===== src/rtl/draw_scheduler.sv =====
// Frame sequencer: runs NUM_LINES erase engines then NUM_LINES draw engines one at a time and muxes the active pixel stream to VGA.
// Define DRAW_SCHED_TIMEOUT_EN to add a per-engine watchdog that raises a sticky sched_error.
module draw_scheduler #(
   parameter int NUM_LINES      = 6,
   parameter int X_W            = 9,
   parameter int Y_W            = 8,
   parameter int TIMEOUT_CYCLES = 4096
) (
   input  logic                     clock,
   input  logic                     resetn,
   input  logic                     draw_go,
   input  logic [NUM_LINES-1:0]     draw_done,
   input  logic [NUM_LINES-1:0]     erase_done,
   input  logic [NUM_LINES-1:0]     draw_colour,
   input  logic [NUM_LINES-1:0]     erase_colour,
   input  logic [NUM_LINES*X_W-1:0] draw_x,
   input  logic [NUM_LINES*Y_W-1:0] draw_y,
   input  logic [NUM_LINES*X_W-1:0] erase_x,
   input  logic [NUM_LINES*Y_W-1:0] erase_y,
   output logic [NUM_LINES-1:0]     draw_enable,
   output logic [NUM_LINES-1:0]     erase_enable,
   output logic                     vga_enable,
   output logic [X_W-1:0]           x_out,
   output logic [Y_W-1:0]           y_out,
   output logic [2:0]               colour_out,
   output logic                     all_drawing_done,
   output logic                     busy,
   output logic                     sched_error
);
   localparam int IDX_W = (NUM_LINES > 1) ? $clog2(NUM_LINES) : 1;
   localparam logic [IDX_W-1:0] LAST_IDX = IDX_W'(NUM_LINES - 1);

   typedef enum logic [2:0] {
      S_IDLE, S_ERASE, S_ERASE_GAP, S_DRAW, S_DRAW_GAP, S_FINISH
   } state_t;

   state_t               state_q, state_d;
   logic [IDX_W-1:0]     idx_q, idx_d;
   logic                 pending_q, pending_d;
   logic [NUM_LINES-1:0] erase_en_q, erase_en_d;
   logic [NUM_LINES-1:0] draw_en_q, draw_en_d;
   logic                 vga_q, vga_d;
   logic [X_W-1:0]       x_q, x_d;
   logic [Y_W-1:0]       y_q, y_d;
   logic [2:0]           colour_q, colour_d;
   logic                 done_q, done_d;
   logic                 busy_q, busy_d;
   logic                 running, sel_done, run_timeout;
   logic                 pix_erase, pix_draw;

   assign running  = (state_q == S_ERASE) || (state_q == S_DRAW);
   assign sel_done = (state_q == S_ERASE) ? erase_done[idx_q] : draw_done[idx_q];

`ifdef DRAW_SCHED_TIMEOUT_EN
   localparam int CNT_W = $clog2(TIMEOUT_CYCLES) + 1;
   logic [CNT_W-1:0] wd_cnt_q, wd_cnt_d;
   logic             sched_error_q, sched_error_d;

   // Counter restarts on every gap/idle cycle, so each engine gets a fresh budget.
   always_comb begin
      wd_cnt_d      = running ? wd_cnt_q + CNT_W'(1) : '0;
      run_timeout   = running && (wd_cnt_q == CNT_W'(TIMEOUT_CYCLES - 1));
      sched_error_d = sched_error_q | (run_timeout & ~sel_done);
   end

   always_ff @(posedge clock) begin
      if (resetn) begin
         wd_cnt_q      <= '0;
         sched_error_q <= 1'b0;
      end else begin
         wd_cnt_q      <= wd_cnt_d;
         sched_error_q <= sched_error_d;
      end
   end

   assign sched_error = sched_error_q;
`else
   assign run_timeout = 1'b0;
   // No watchdog: the flag can never be raised.
   assign sched_error = (TIMEOUT_CYCLES < 0);
`endif

   always_comb begin
      state_d   = state_q;
      idx_d     = idx_q;
      pending_d = pending_q;
      case (state_q)
         S_IDLE: begin
            if (draw_go || pending_q) begin
               state_d = S_ERASE;
               idx_d   = '0;
            end
         end
         S_ERASE: if (sel_done || run_timeout) state_d = S_ERASE_GAP;
         S_ERASE_GAP: begin
            if (idx_q == LAST_IDX) begin
               idx_d   = '0;
               state_d = S_DRAW;
            end else begin
               idx_d   = idx_q + IDX_W'(1);
               state_d = S_ERASE;
            end
         end
         S_DRAW: if (sel_done || run_timeout) state_d = S_DRAW_GAP;
         S_DRAW_GAP: begin
            if (idx_q == LAST_IDX) begin
               idx_d   = '0;
               state_d = S_FINISH;
            end else begin
               idx_d   = idx_q + IDX_W'(1);
               state_d = S_DRAW;
            end
         end
         S_FINISH: state_d = S_IDLE;
         default: begin
            state_d = S_IDLE;
            idx_d   = '0;
         end
      endcase

      // Idle either launches the queued frame or has nothing queued; only one frame is held.
      if (state_q == S_IDLE) pending_d = 1'b0;
      else if (draw_go)      pending_d = 1'b1;

      erase_en_d = (state_d == S_ERASE) ? (NUM_LINES'(1) << idx_d) : '0;
      draw_en_d  = (state_d == S_DRAW)  ? (NUM_LINES'(1) << idx_d) : '0;
      done_d     = (state_d == S_FINISH);
      busy_d     = (state_d != S_IDLE);

      pix_erase = erase_en_q[idx_q] & ~erase_done[idx_q];
      pix_draw  = draw_en_q[idx_q]  & ~draw_done[idx_q];
      vga_d     = pix_erase | pix_draw;
      x_d       = x_q;
      y_d       = y_q;
      colour_d  = colour_q;
      if (pix_erase) begin
         x_d      = erase_x[idx_q*X_W +: X_W];
         y_d      = erase_y[idx_q*Y_W +: Y_W];
         colour_d = {3{erase_colour[idx_q]}};
      end else if (pix_draw) begin
         x_d      = draw_x[idx_q*X_W +: X_W];
         y_d      = draw_y[idx_q*Y_W +: Y_W];
         colour_d = {3{draw_colour[idx_q]}};
      end
   end

   always_ff @(posedge clock) begin
      if (resetn) begin
         state_q    <= S_IDLE;
         idx_q      <= '0;
         pending_q  <= 1'b0;
         erase_en_q <= '0;
         draw_en_q  <= '0;
         vga_q      <= 1'b0;
         x_q        <= '0;
         y_q        <= '0;
         colour_q   <= '0;
         done_q     <= 1'b0;
         busy_q     <= 1'b0;
      end else begin
         state_q    <= state_d;
         idx_q      <= idx_d;
         pending_q  <= pending_d;
         erase_en_q <= erase_en_d;
         draw_en_q  <= draw_en_d;
         vga_q      <= vga_d;
         x_q        <= x_d;
         y_q        <= y_d;
         colour_q   <= colour_d;
         done_q     <= done_d;
         busy_q     <= busy_d;
      end
   end

   assign erase_enable     = erase_en_q;
   assign draw_enable      = draw_en_q;
   assign vga_enable       = vga_q;
   assign x_out            = x_q;
   assign y_out            = y_q;
   assign colour_out       = colour_q;
   assign all_drawing_done = done_q;
   assign busy             = busy_q;
endmodule


===== config.mk =====
export PLATFORM = asap7
export DESIGN_NAME = draw_scheduler
export DESIGN_NICKNAME = d
export VERILOG_FILES = /design/src/rtl/draw_scheduler.sv
export SDC_FILE = /design/constraint.sdc
export NUM_CORES = 1
export LEC_CHECK = 0
export BUFFER_PORTS_ARGS = -buffer_cell BUFx2_ASAP7_75t_R
export CORE_ASPECT_RATIO = 0.8
export CORE_UTILIZATION = 35
export CORNER = BC
export DETAILED_ROUTE_END_ITERATION = 6
export GPL_TIMING_DRIVEN = 0
export SLEW_MARGIN = 0
export SYNTH_ARGS = -nofsm -noshare
export SYNTH_HDL_FRONTEND = slang
export SYNTH_SLANG_ARGS = --single-unit

===== constraint.sdc =====
# times in ps, capacitances in fF
create_clock -name clock -period 520 [get_ports clock]
set_input_delay 26 -clock clock [delete_from_list [all_inputs] [get_ports clock]]
set_output_delay 26 -clock clock [all_outputs]
set_load 2 [all_outputs]

==> impl_metrics.env, run 1 <==
export IMPL_end_kind="flop"
export IMPL_cts_root_buf="BUFx4"
export IMPL_syn_avg_cell_area_um2=0.104
export IMPL_synth_flop_cell="DFFHQNx1"
export IMPL_crit_type="reg2reg"
export IMPL_cp_start_kind="flop"
export IMPL_grt_start_max_net_pins=15
export IMPL_synthTopCellsByArea="DFFHQNx1 (17%), OA211x2 (13%), NAND2x1 (10%)"
export IMPL_grt_pass1_wl_um=3530
export IMPL_path_clk_slew_ps=21
export IMPL_r2r_end="erase_enable[3]"
export IMPL_postCtsSetupBuffers=0
export IMPL_h_tree_depth=2
export IMPL_hp_class="in2reg"
export IMPL_reg2regPathDepth=7
export IMPL_yosysMostFrequentCell="INVx1"
export IMPL_place_congestion=0.583
export IMPL_tightest_slew_ps=56.6
export IMPL_drv_cap=0
export IMPL_dr_total_vias=6922
export IMPL_insertion_delay_ps=44
export IMPL_syn_area_um2=70.4
export IMPL_dpl_hpwl_um=2010
export IMPL_status="finished clean"
export IMPL_async_flop_share_pct=0
export IMPL_via_per_inst=6.64
export IMPL_io_pins=267
export IMPL_cpPeakStageDelay_ps=58
export IMPL_fin_skew_ps=2.62
export IMPL_grt_pass1_vias=6459
export IMPL_yosysUniqueCellTypes=33
export IMPL_crit_fanout=10
export IMPL_drtIter0Drc=177
export IMPL_diodes=0
export IMPL_syn_inst=679
export IMPL_power_density_mw_per_mm2=4510
export IMPL_slew_violations=0
export IMPL_r2r_slack_ps=266
export IMPL_hold_buffers=0
export IMPL_cp_required_ps=555
export IMPL_drive_gt1_share_pct=56.7
export IMPL_total_power_mw=0.421
export IMPL_hold_depth=3
export IMPL_dieArea_um2=262
export IMPL_die_h_um=14.7
export IMPL_rows=46
export IMPL_fin_crit_sh_pct=48.8
export IMPL_finish_utilization_pct=47.6
export IMPL_placed_area_um2=92.4
export IMPL_ant_nets=0
export IMPL_yosysTopAreaCell="DFFHQNx1"
export IMPL_ir_drop_mv=1.78
export IMPL_rsz0062_at_grt="false"
export IMPL_portBuffers=264
export IMPL_max_freq_ghz=3.94
export IMPL_final_area_um2=93.5
export IMPL_remaining_drc_errors=0
export IMPL_synth_top_area_share_pct=16.6
export IMPL_coreArea_um2=197
export IMPL_worst_path_buf_inv=4
export IMPL_wirelength_um=2420
export IMPL_cts_made_buffers=5
export IMPL_clock_path_buffers=2
export IMPL_power_leakage_nw=61.6
export IMPL_synth_warnings=1
export IMPL_ys_top_cells_by_count="INVx1 (111), NAND2x1 (81), OA211x2 (80), AND2x2 (70), BUFx2 (48)"
export IMPL_crit_family="buffers and inverters"
export IMPL_synth_seq_area_share_pct=16.6
export IMPL_min_to="x_out[5]"
export IMPL_grt_overflow_total=0
export IMPL_hold_viol=0
export IMPL_path_cells="INVx3 > BUFx2 > BUFx2 > BUFx3 > AND2x2 > OA211x2 > AND5x1"
export IMPL_finalSetupTns_ps=0
export IMPL_cts_sinks=40
export IMPL_finalSetupViolCount=0
export IMPL_initial_core_util_pct=35.8
export IMPL_first_pass_iters=3
export IMPL_syn_num_nets=910
export IMPL_min_period_ps=254
export IMPL_slew_headroom_pct=82.3
export IMPL_die_w_um=17.9
export IMPL_cts_resized=0
export IMPL_cts_tree="built"
export IMPL_nets=1181
export IMPL_avgRoutedWirePerCell_um=2.32
export IMPL_track_usage_pct=10.9
export IMPL_holdCritStartpoint="resetn"
export IMPL_ys_ff_latch=40
export IMPL_cpMostUsedCell="BUFx2"
export IMPL_syn_to_final_growth_pct=32.7
export IMPL_worstPathArrival_ps=289
export IMPL_crit_path_top_delay_cell="DFFHQNx1"
export IMPL_r2r_start="idx_q[0]"
## routing by layer
metal  GRT usage, %  part of all wire (%)  routed length [µm]  vias to the layer above
M1                -                     -                   -                     2819
M2             27.2                    43                1040                     3452
M3             16.6                    35                 855                      530
M4             5.74                    15                 367                      121
M5             4.63                   6.3                 152                        0
M6                0                     0                   0                        0
M7                0                     0                   0                        -
## kinds of logic after synthesis
group / count (synthesis) / synth area share [%]
AND/OR/NAND/NOR: 247 / 31.2
other: 1 / 0.0621
AO/OA/AOI/OAI: 217 / 38.1
XOR/XNOR: 1 / 0.228
buffers and inverters: 173 / 13.8
flip-flops: 40 / 16.6
## worst reg2reg max path, stage by stage (launching register included)
cell and delay (ps):
DFFHQNx1 58, INVx3 23, BUFx2 29, BUFx2 29, BUFx3 30, AND2x2 23
OA211x2 22, AND5x1 31
## layout by cell type (no fill, tap or decap), types with 4 or more instances in the layout
master / n
AND2x2: 70
BUFx3: 8
AO22x1: 18
NOR2x1: 42
AOI21x1: 38
DFFHQNx1: 40
AND3x1: 17
OA21x2: 26
OA31x2: 18
NAND2x1: 81
BUFx2: 312
OA211x2: 80
AO211x2: 4
AND5x1: 4
OR3x1: 23
AO21x1: 26
BUFx4: 5
INVx1: 111
## area by class of cell
cell class                 count  area, µm²
fill                        1155        103
multi-input combinational    465       49.0
timing repair buffer         264       19.2
sequential                    40       11.7
inverter                     113       5.00
buffer                        60       4.72
tap                           92       2.68
clock buffer                   6      0.948
clock inverter                 2      0.190
tie                            1     0.0437
## sequential cells by signal, summed over array words and instances (netlist names), 3 cells and up
name,cells
state_q,3
idx_q,3
x_out,9
erase_enable,6
draw_enable,6
y_out,8
## report_power, final
part           switching [mW]  leakage [nW]  internal [mW]  total (mW)
Combinational          0.0810          54.0          0.107       0.188
Sequential            0.00683          6.54          0.129       0.136
Clock                  0.0466         0.984         0.0515      0.0981
## metrics by stage
step / instances / setup WS, ps / hold slack, ps
after floorplan: 679 / 296 / 51.1
after global placement: 1035 / 265 / 53.5
after detailed placement: 1035 / 266 / 53.3
after CTS: 1043 / 268 / 8.50
after global routing: 1043 / 260 / 8.86
final: 1043 / 266 / 9.69
## how the worst max path moves through the flow
stage	cells after the start	slack, ps	from	to
6_report	7	266	idx_q[0]	erase_enable[3]
5_1_grt	7	260	idx_q[0]	erase_enable[3]
4_1_cts	7	268	idx_q[0]	erase_enable[3]
3_5_place_dp	8	266	idx_q[0]	y_out[7]
3_3_place_gp	8	265	idx_q[0]	x_out[8]
2_1_floorplan	7	296	idx_q[0]	erase_enable[1]
Note: power is estimated with default switching activity, not from simulation.
==> run 2: changes to the inputs <==
PLACE_DENSITY = 0.66   (was not set)
clock period = 220 ps   (was 520 ps; I/O delays follow)
==> run 2 against run 1 <==
The flow now finishes with violations (negative setup slack). Sequential power increased by 140%. Sequential share of layout area decreased by 0.54 points. Combinational power increased to 2.5 times the previous value. Via count increased by 2.9%. Cell count increased by 1.2%. Total power increased by 140%. Die area unchanged. Clock power increased by 93%. Highest routed layer unchanged.
==> impl_metrics.env, run 2 (same netlist as run 1, synthesis figures left out) <==
export IMPL_whs_ps=5.60
export IMPL_coreArea_um2=197
export IMPL_final_area_um2=97.9
export IMPL_grt_overflow_total=0
export IMPL_dr_total_vias=7122
export IMPL_power_leakage_nw=67.9
export IMPL_avgRoutedWirePerCell_um=2.27
export IMPL_die_w_um=17.9
export IMPL_grt_pass1_vias=6626
export IMPL_min_period_ps=227
export IMPL_track_usage_pct=10.9
export IMPL_grt_start_max_net_pins=13
export IMPL_drtIter0Drc=163
export IMPL_syn_to_final_growth_pct=39.1
export IMPL_cpMostUsedCell="BUFx6f"
export IMPL_nets=1193
export IMPL_path_cells="BUFx6f > AND2x4 > OA211x2 > AO221x1 > AND3x1 > BUFx6f > BUFx12f > NOR2x2 > OA31x2"
export IMPL_place_inst=1035
export IMPL_final_cells=1055
export IMPL_cpPeakStageDelay_ps=56
export IMPL_insertion_delay_ps=43
export IMPL_via_per_inst=6.75
export IMPL_fin_crit_sh_pct=103
export IMPL_drv_cap=0
export IMPL_cp_start_kind="flop"
export IMPL_slew_headroom_pct=83.7
export IMPL_largest_reg_flops=9
export IMPL_setup_ws_ps=-6.84
export IMPL_crit_fanout=7
export IMPL_failed_checks="negative setup slack"
export IMPL_worstPathArrival_ps=262
export IMPL_layout_common_cells="BUFx2 (300), INVx1 (110), NAND2x1 (80), OA211x2 (80), AND2x2 (62)"
export IMPL_h_tree_depth=2
export IMPL_first_pass_iters=3
export IMPL_hp_class="in2reg"
export IMPL_cts_root_buf="BUFx4"
export IMPL_cts_tree="built"
export IMPL_clock_path_buffers=2
export IMPL_max_freq_ghz=4.41
export IMPL_place_congestion=0.582
export IMPL_path_clk_slew_ps=18
export IMPL_status="finished with violations"
export IMPL_ant_nets=0
export IMPL_cts_made_buffers=5
export IMPL_rsz0062_at_grt="true"
export IMPL_cp_required_ps=255
export IMPL_total_power_mw=0.991
export IMPL_cts_sinks=40
export IMPL_rows=46
export IMPL_slew_violations=0
export IMPL_crit_type="reg2reg"
export IMPL_dpl_hpwl_um=1990
export IMPL_remaining_drc_errors=0
export IMPL_dieArea_um2=262
export IMPL_ir_drop_mv=4.22
export IMPL_hold_viol=0
export IMPL_die_h_um=14.7
export IMPL_fin_skew_ps=2.65
export IMPL_end_kind="flop"
export IMPL_diodes=0
export IMPL_initial_core_util_pct=35.8
export IMPL_io_pins=267
export IMPL_crit_path_top_delay_cell="DFFHQNx2"
export IMPL_portBuffers=264
export IMPL_drive_gt1_share_pct=59.6
export IMPL_final_common_cell="BUFx2"
export IMPL_tightest_slew_ps=52.2
export IMPL_grt_pass1_wl_um=3540
export IMPL_wirelength_um=2400
export IMPL_finalSetupViolCount=22
export IMPL_dpl_worst_slack_ps=-28.2
export IMPL_placed_area_um2=92.4
export IMPL_power_density_mw_per_mm2=10100
run 2: final timing paths:
| path | start | end | slack (ps) | cells past startpoint |
|---|---|---|---|---|
| worst max-delay path | idx_q[0] | y_out[4] | -7 | 9 |
| worst min register to register | x_out[5] | x_out[5] | 55 | 2 |
| worst max register to register | idx_q[0] | y_out[4] | -7 | 9 |
| worst min-delay path | draw_go | pending_q | 6 | 4 |
run 2: report_power, final:
group	leakage, nW	internal [mW]	switching [mW]
combinational	60.6	0.275	0.201
sequential	6.63	0.306	0.0196
clock	0.701	0.0933	0.0959
run 2: per-stage QoR:
stage               setup TNS (ps)  utilization, %
floorplan                    -2.71               -
detailed placement            -632            47.0
CTS                          -68.6            49.5
global route                  -221            49.8
global placement              -662            47.0
finish                        -102            49.8
run 2: timing repair:
item,4_1_cts,5_1_grt
gates cloned,3,0
gates resized for setup,75,10
endpoints found under the hold margin,1,0
hold buffers,1,0
pin swaps,1,2
setup buffers,6,2
endpoints found under the setup margin,32,28
run 2: per-layer routing:
metal  vias up  wire length, µm  global-route usage (%)
M3         582              920                    17.9
M5           0              141                    4.12
M4         122              380                    5.98
M6           0                0                       0
M2        3575              956                    25.7
M7           -                0                       0
M1        2843                -                       -
run 2: cell type report:
cell class	count	area [µm²]
Buffer	60	6.12
Clock buffer	7	0.816
Clock inverter	1	0.0729
Fill cell	1119	98.6
Inverter	113	5.03
Multi-Input combinational cell	465	50.6
Sequential cell	40	11.7
Tap cell	92	2.68
Tie cell	1	0.0437
Timing Repair Buffer	276	20.9
run 2: critical path, delay by kind of cell (launching register included):
family / cells / cell delay [ps]
AO/OA/AOI/OAI: 3 / 65
buffers and inverters: 3 / 58
flip-flops: 1 / 56
AND/OR/NAND/NOR: 3 / 36
==> run 3: changes to the inputs <==
ABC_AREA = 1   (was not set)
CORE_UTILIZATION = 45   (was 35)
PLACE_DENSITY = 0.8   (was 0.66)
==> run 3 against run 2 <==
The flow still finishes with violations (negative setup slack). Worst setup slack gained 4.8 ps. Cell count shrank 3.2%. Combinational power grew 31%. Sequential share of layout area shrank 0.17 points. Clock skew shrank 0.14 ps. First-iteration DRC count shrank 52%. Routed wire length shrank 4.6%. Design area grew 1.3%. Synthesized area grew 1.7%. Die area shrank 18%. Critical endpoint is now y_out[6]. Largest power group unchanged.
==> impl_metrics.env, run 3 <==
export IMPL_status="finished with violations"
export IMPL_failed_checks="negative setup slack"
export IMPL_grt_busiest_layer="M2"
export IMPL_first_pass_iters=3
export IMPL_cts_made_buffers=5
export IMPL_synth_top_area_share_pct=16.3
export IMPL_largest_reg_flops=9
export IMPL_power_switching_mw=0.424
export IMPL_use_m3_pct=21.1
export IMPL_seqPwrFrac_pct=27.7
export IMPL_via_per_inst=6.75
export IMPL_p_int_mw=0.785
export IMPL_fin_skew_ps=2.51
export IMPL_ys_ff_latch=40
export IMPL_drv_cap=0
export IMPL_h_tree_depth=2
export IMPL_ir_drop_mv=4.59
export IMPL_cts_sinks=40
export IMPL_hold_viol=0
export IMPL_syn_avg_cell_area_um2=0.112
export IMPL_power_leakage_nw=71.9
export IMPL_worstPathArrival_ps=258
export IMPL_p_comb_share_pct=51.6
export IMPL_drive_gt1_share_pct=57.2
export IMPL_portBuffers=264
export IMPL_crit_fanout=5
export IMPL_yosysMostFrequentCell="OA21x2"
export IMPL_clock_path_buffers=2
export IMPL_grt_start_max_net_pins=14
export IMPL_swShare_pct=35.1
export IMPL_insertion_delay_ps=43
export IMPL_grt_pass1_wl_um=3410
export IMPL_coreArea_um2=155
export IMPL_remaining_drc_errors=0
export IMPL_cp_required_ps=256
export IMPL_finalSetupViolCount=17
export IMPL_place_congestion=0.582
export IMPL_ys_top_cells_by_count="OA21x2 (100), OAI21x1 (86), NOR2x1 (79), INVx1 (56), NAND2x1 (45)"
export IMPL_final_common_cell="BUFx2"
export IMPL_synth_warnings=1
export IMPL_use_m4_pct=6.02
export IMPL_reg2regPathDepth=10
export IMPL_r2r_start="idx_q[0]"
export IMPL_clockPowerShare_pct=20.7
export IMPL_r2r_end="y_out[6]"
export IMPL_yosysUniqueCellTypes=30
export IMPL_grt_overflow_total=0
export IMPL_end_kind="flop"
export IMPL_gr_usage_m2_pct=29.3
export IMPL_max_freq_ghz=4.50
export IMPL_cts_tree="built"
export IMPL_tightest_slew_ps=70.0
export IMPL_syn_area_um2=71.6
export IMPL_wirelength_um=2290
export IMPL_min_to="pending_q"
export IMPL_slew_headroom_pct=78.1
export IMPL_cts_root_buf="BUFx4"
export IMPL_path_clk_slew_ps=19
export IMPL_fin_crit_sh_pct=101
export IMPL_synth_flop_cell="DFFHQNx1"
export IMPL_min_period_ps=222
export IMPL_dr_total_vias=6889
export IMPL_finish_utilization_pct=63.8
export IMPL_holdCritStartpoint="draw_go"
export IMPL_syn_num_nets=871
export IMPL_total_power_mw=1.21
export IMPL_grt_pass1_vias=6485
export IMPL_synthTopCellsByArea="DFFHQNx1 (16%), OA21x2 (14%), OAI21x1 (14%)"
export IMPL_ant_nets=0
export IMPL_dieArea_um2=214
export IMPL_initial_core_util_pct=46.1
export IMPL_power_density_mw_per_mm2=12200
export IMPL_rows=41
export IMPL_dpl_worst_slack_ps=-40.0
export IMPL_avgRoutedWirePerCell_um=2.24
export IMPL_wl_m4_um=369
export IMPL_drtIter0Drc=78
export IMPL_hp_class="in2reg"
export IMPL_dpl_hpwl_um=1910
export IMPL_io_pins=267
export IMPL_hold_depth=5
export IMPL_die_w_um=16.1
export IMPL_setup_ws_ps=-2.08
export IMPL_rsz0062_at_grt="true"
export IMPL_yosysTopAreaCell="DFFHQNx1"
export IMPL_crit_type="reg2reg"
export IMPL_async_flop_share_pct=0
export IMPL_m3_length_um=891
export IMPL_nets=1169
export IMPL_fillCellCount=897
export IMPL_r2r_slack_ps=-2
export IMPL_cp_start_kind="flop"
export IMPL_syn_to_final_growth_pct=38.5
export IMPL_finalSetupTns_ps=-18.4
export IMPL_syn_inst=640
export IMPL_slew_violations=0
export IMPL_layout_common_cells="BUFx2 (285), OA21x2 (100), OAI21x1 (86)"
export IMPL_die_h_um=13.3
export IMPL_track_usage_pct=12.6
export IMPL_synth_seq_area_share_pct=16.3
export IMPL_wl_m2_um=821
export IMPL_diodes=0
## run 3: changes by cell type after synthesis, sizes merged, moves of 34 or more
| cell | before | now |
|---|---|---|
| INV | 113 | 58 |
| AND2 | 70 | 33 |
| NOR2 | 42 | 90 |
| NAND2 | 81 | 47 |
| OA21 | 26 | 100 |
| OAI21 | 1 | 86 |
| OA211 | 80 | 0 |
## run 3: kinds of logic (layout without fill, tap and decap cells)
logic type      after synthesis  after routing  synth area share (%)
simple gates                208            208                  30.2
other cells                   1              1                0.0611
compound gates              279            279                  43.5
flops                        40             40                  16.3
buf+inv                     112            411                  9.93
## run 3: layer usage
metal	share of wire, %	vias up
M6	0	10
M7	0	-
M2	36	3375
M1	-	2738
M5	9.0	10
M4	16	181
M3	39	575
## run 3: repair_timing
action,4_1_cts,5_1_grt
gates cloned,3,0
setup buffers,17,5
hold endpoints to repair,4,0
setup endpoints to repair,30,27
gates resized for setup,49,16
pin swaps,10,5
hold buffers,2,0
## run 3: final cells by class
cell class	instances	area, µm²	share of cell area [%]
repair buffers	291	22.0	22.2
multi-input cells	487	53.2	53.6
inverters	58	2.76	2.78
clock buffers	7	1.18	1.19
flip-flops and latches	40	11.7	11.8
plain buffers	54	5.92	5.97
clock inverters	1	0.0729	0.0735
well taps	82	2.39	2.41
tie cells	1	0.0437	0.0441
## run 3: power by group through the flow
| stage | Sequential, mW | Clock, mW | Combinational, mW |
|---|---|---|---|
| 2_1_floorplan | 0.342 | 0 | 0.412 |
| 3_3_place_gp | 0.345 | 0 | 0.577 |
| 3_5_place_dp | 0.345 | 0 | 0.579 |
| 4_1_cts | 0.335 | 0.251 | 0.613 |
| 5_1_grt | 0.336 | 0.259 | 0.646 |
| 6_report | 0.335 | 0.251 | 0.624 |
## run 3: how the worst max path moves through the flow
stage,slack (ps),from,depth (start not counted),endpoint
after global routing,-7,idx_q[2],12,x_out[7]
after detailed placement,-40,idx_q[2],11,x_out[4]
after global placement,-40,idx_q[2],11,x_out[4]
after floorplan,-14,idx_q[2],11,y_out[5]
after CTS,-1,idx_q[0],10,x_out[0]
final,-2,idx_q[0],10,y_out[6]
## run 3: metrics by stage
stage          instances  area, µm²  hold slack, ps
4_1_cts             1016       98.2            3.30
3_5_place_dp         986       93.5            38.1
3_3_place_gp         986       93.5            37.2
6_report            1021       99.2            3.55
5_1_grt             1021       99.2            3.82
2_1_floorplan        640       71.9            23.8
## run 3: worst max-delay path, cell delays in order (launching register included)
cell      delay, ps
DFFHQNx2         53
BUFx6f           20
OR2x2            17
NAND2x1          12
AND2x2           18
OAI21x1          13
NOR2x2           18
NOR2x2           17
BUFx6f           19
AND2x4           16
NOR2x2            6
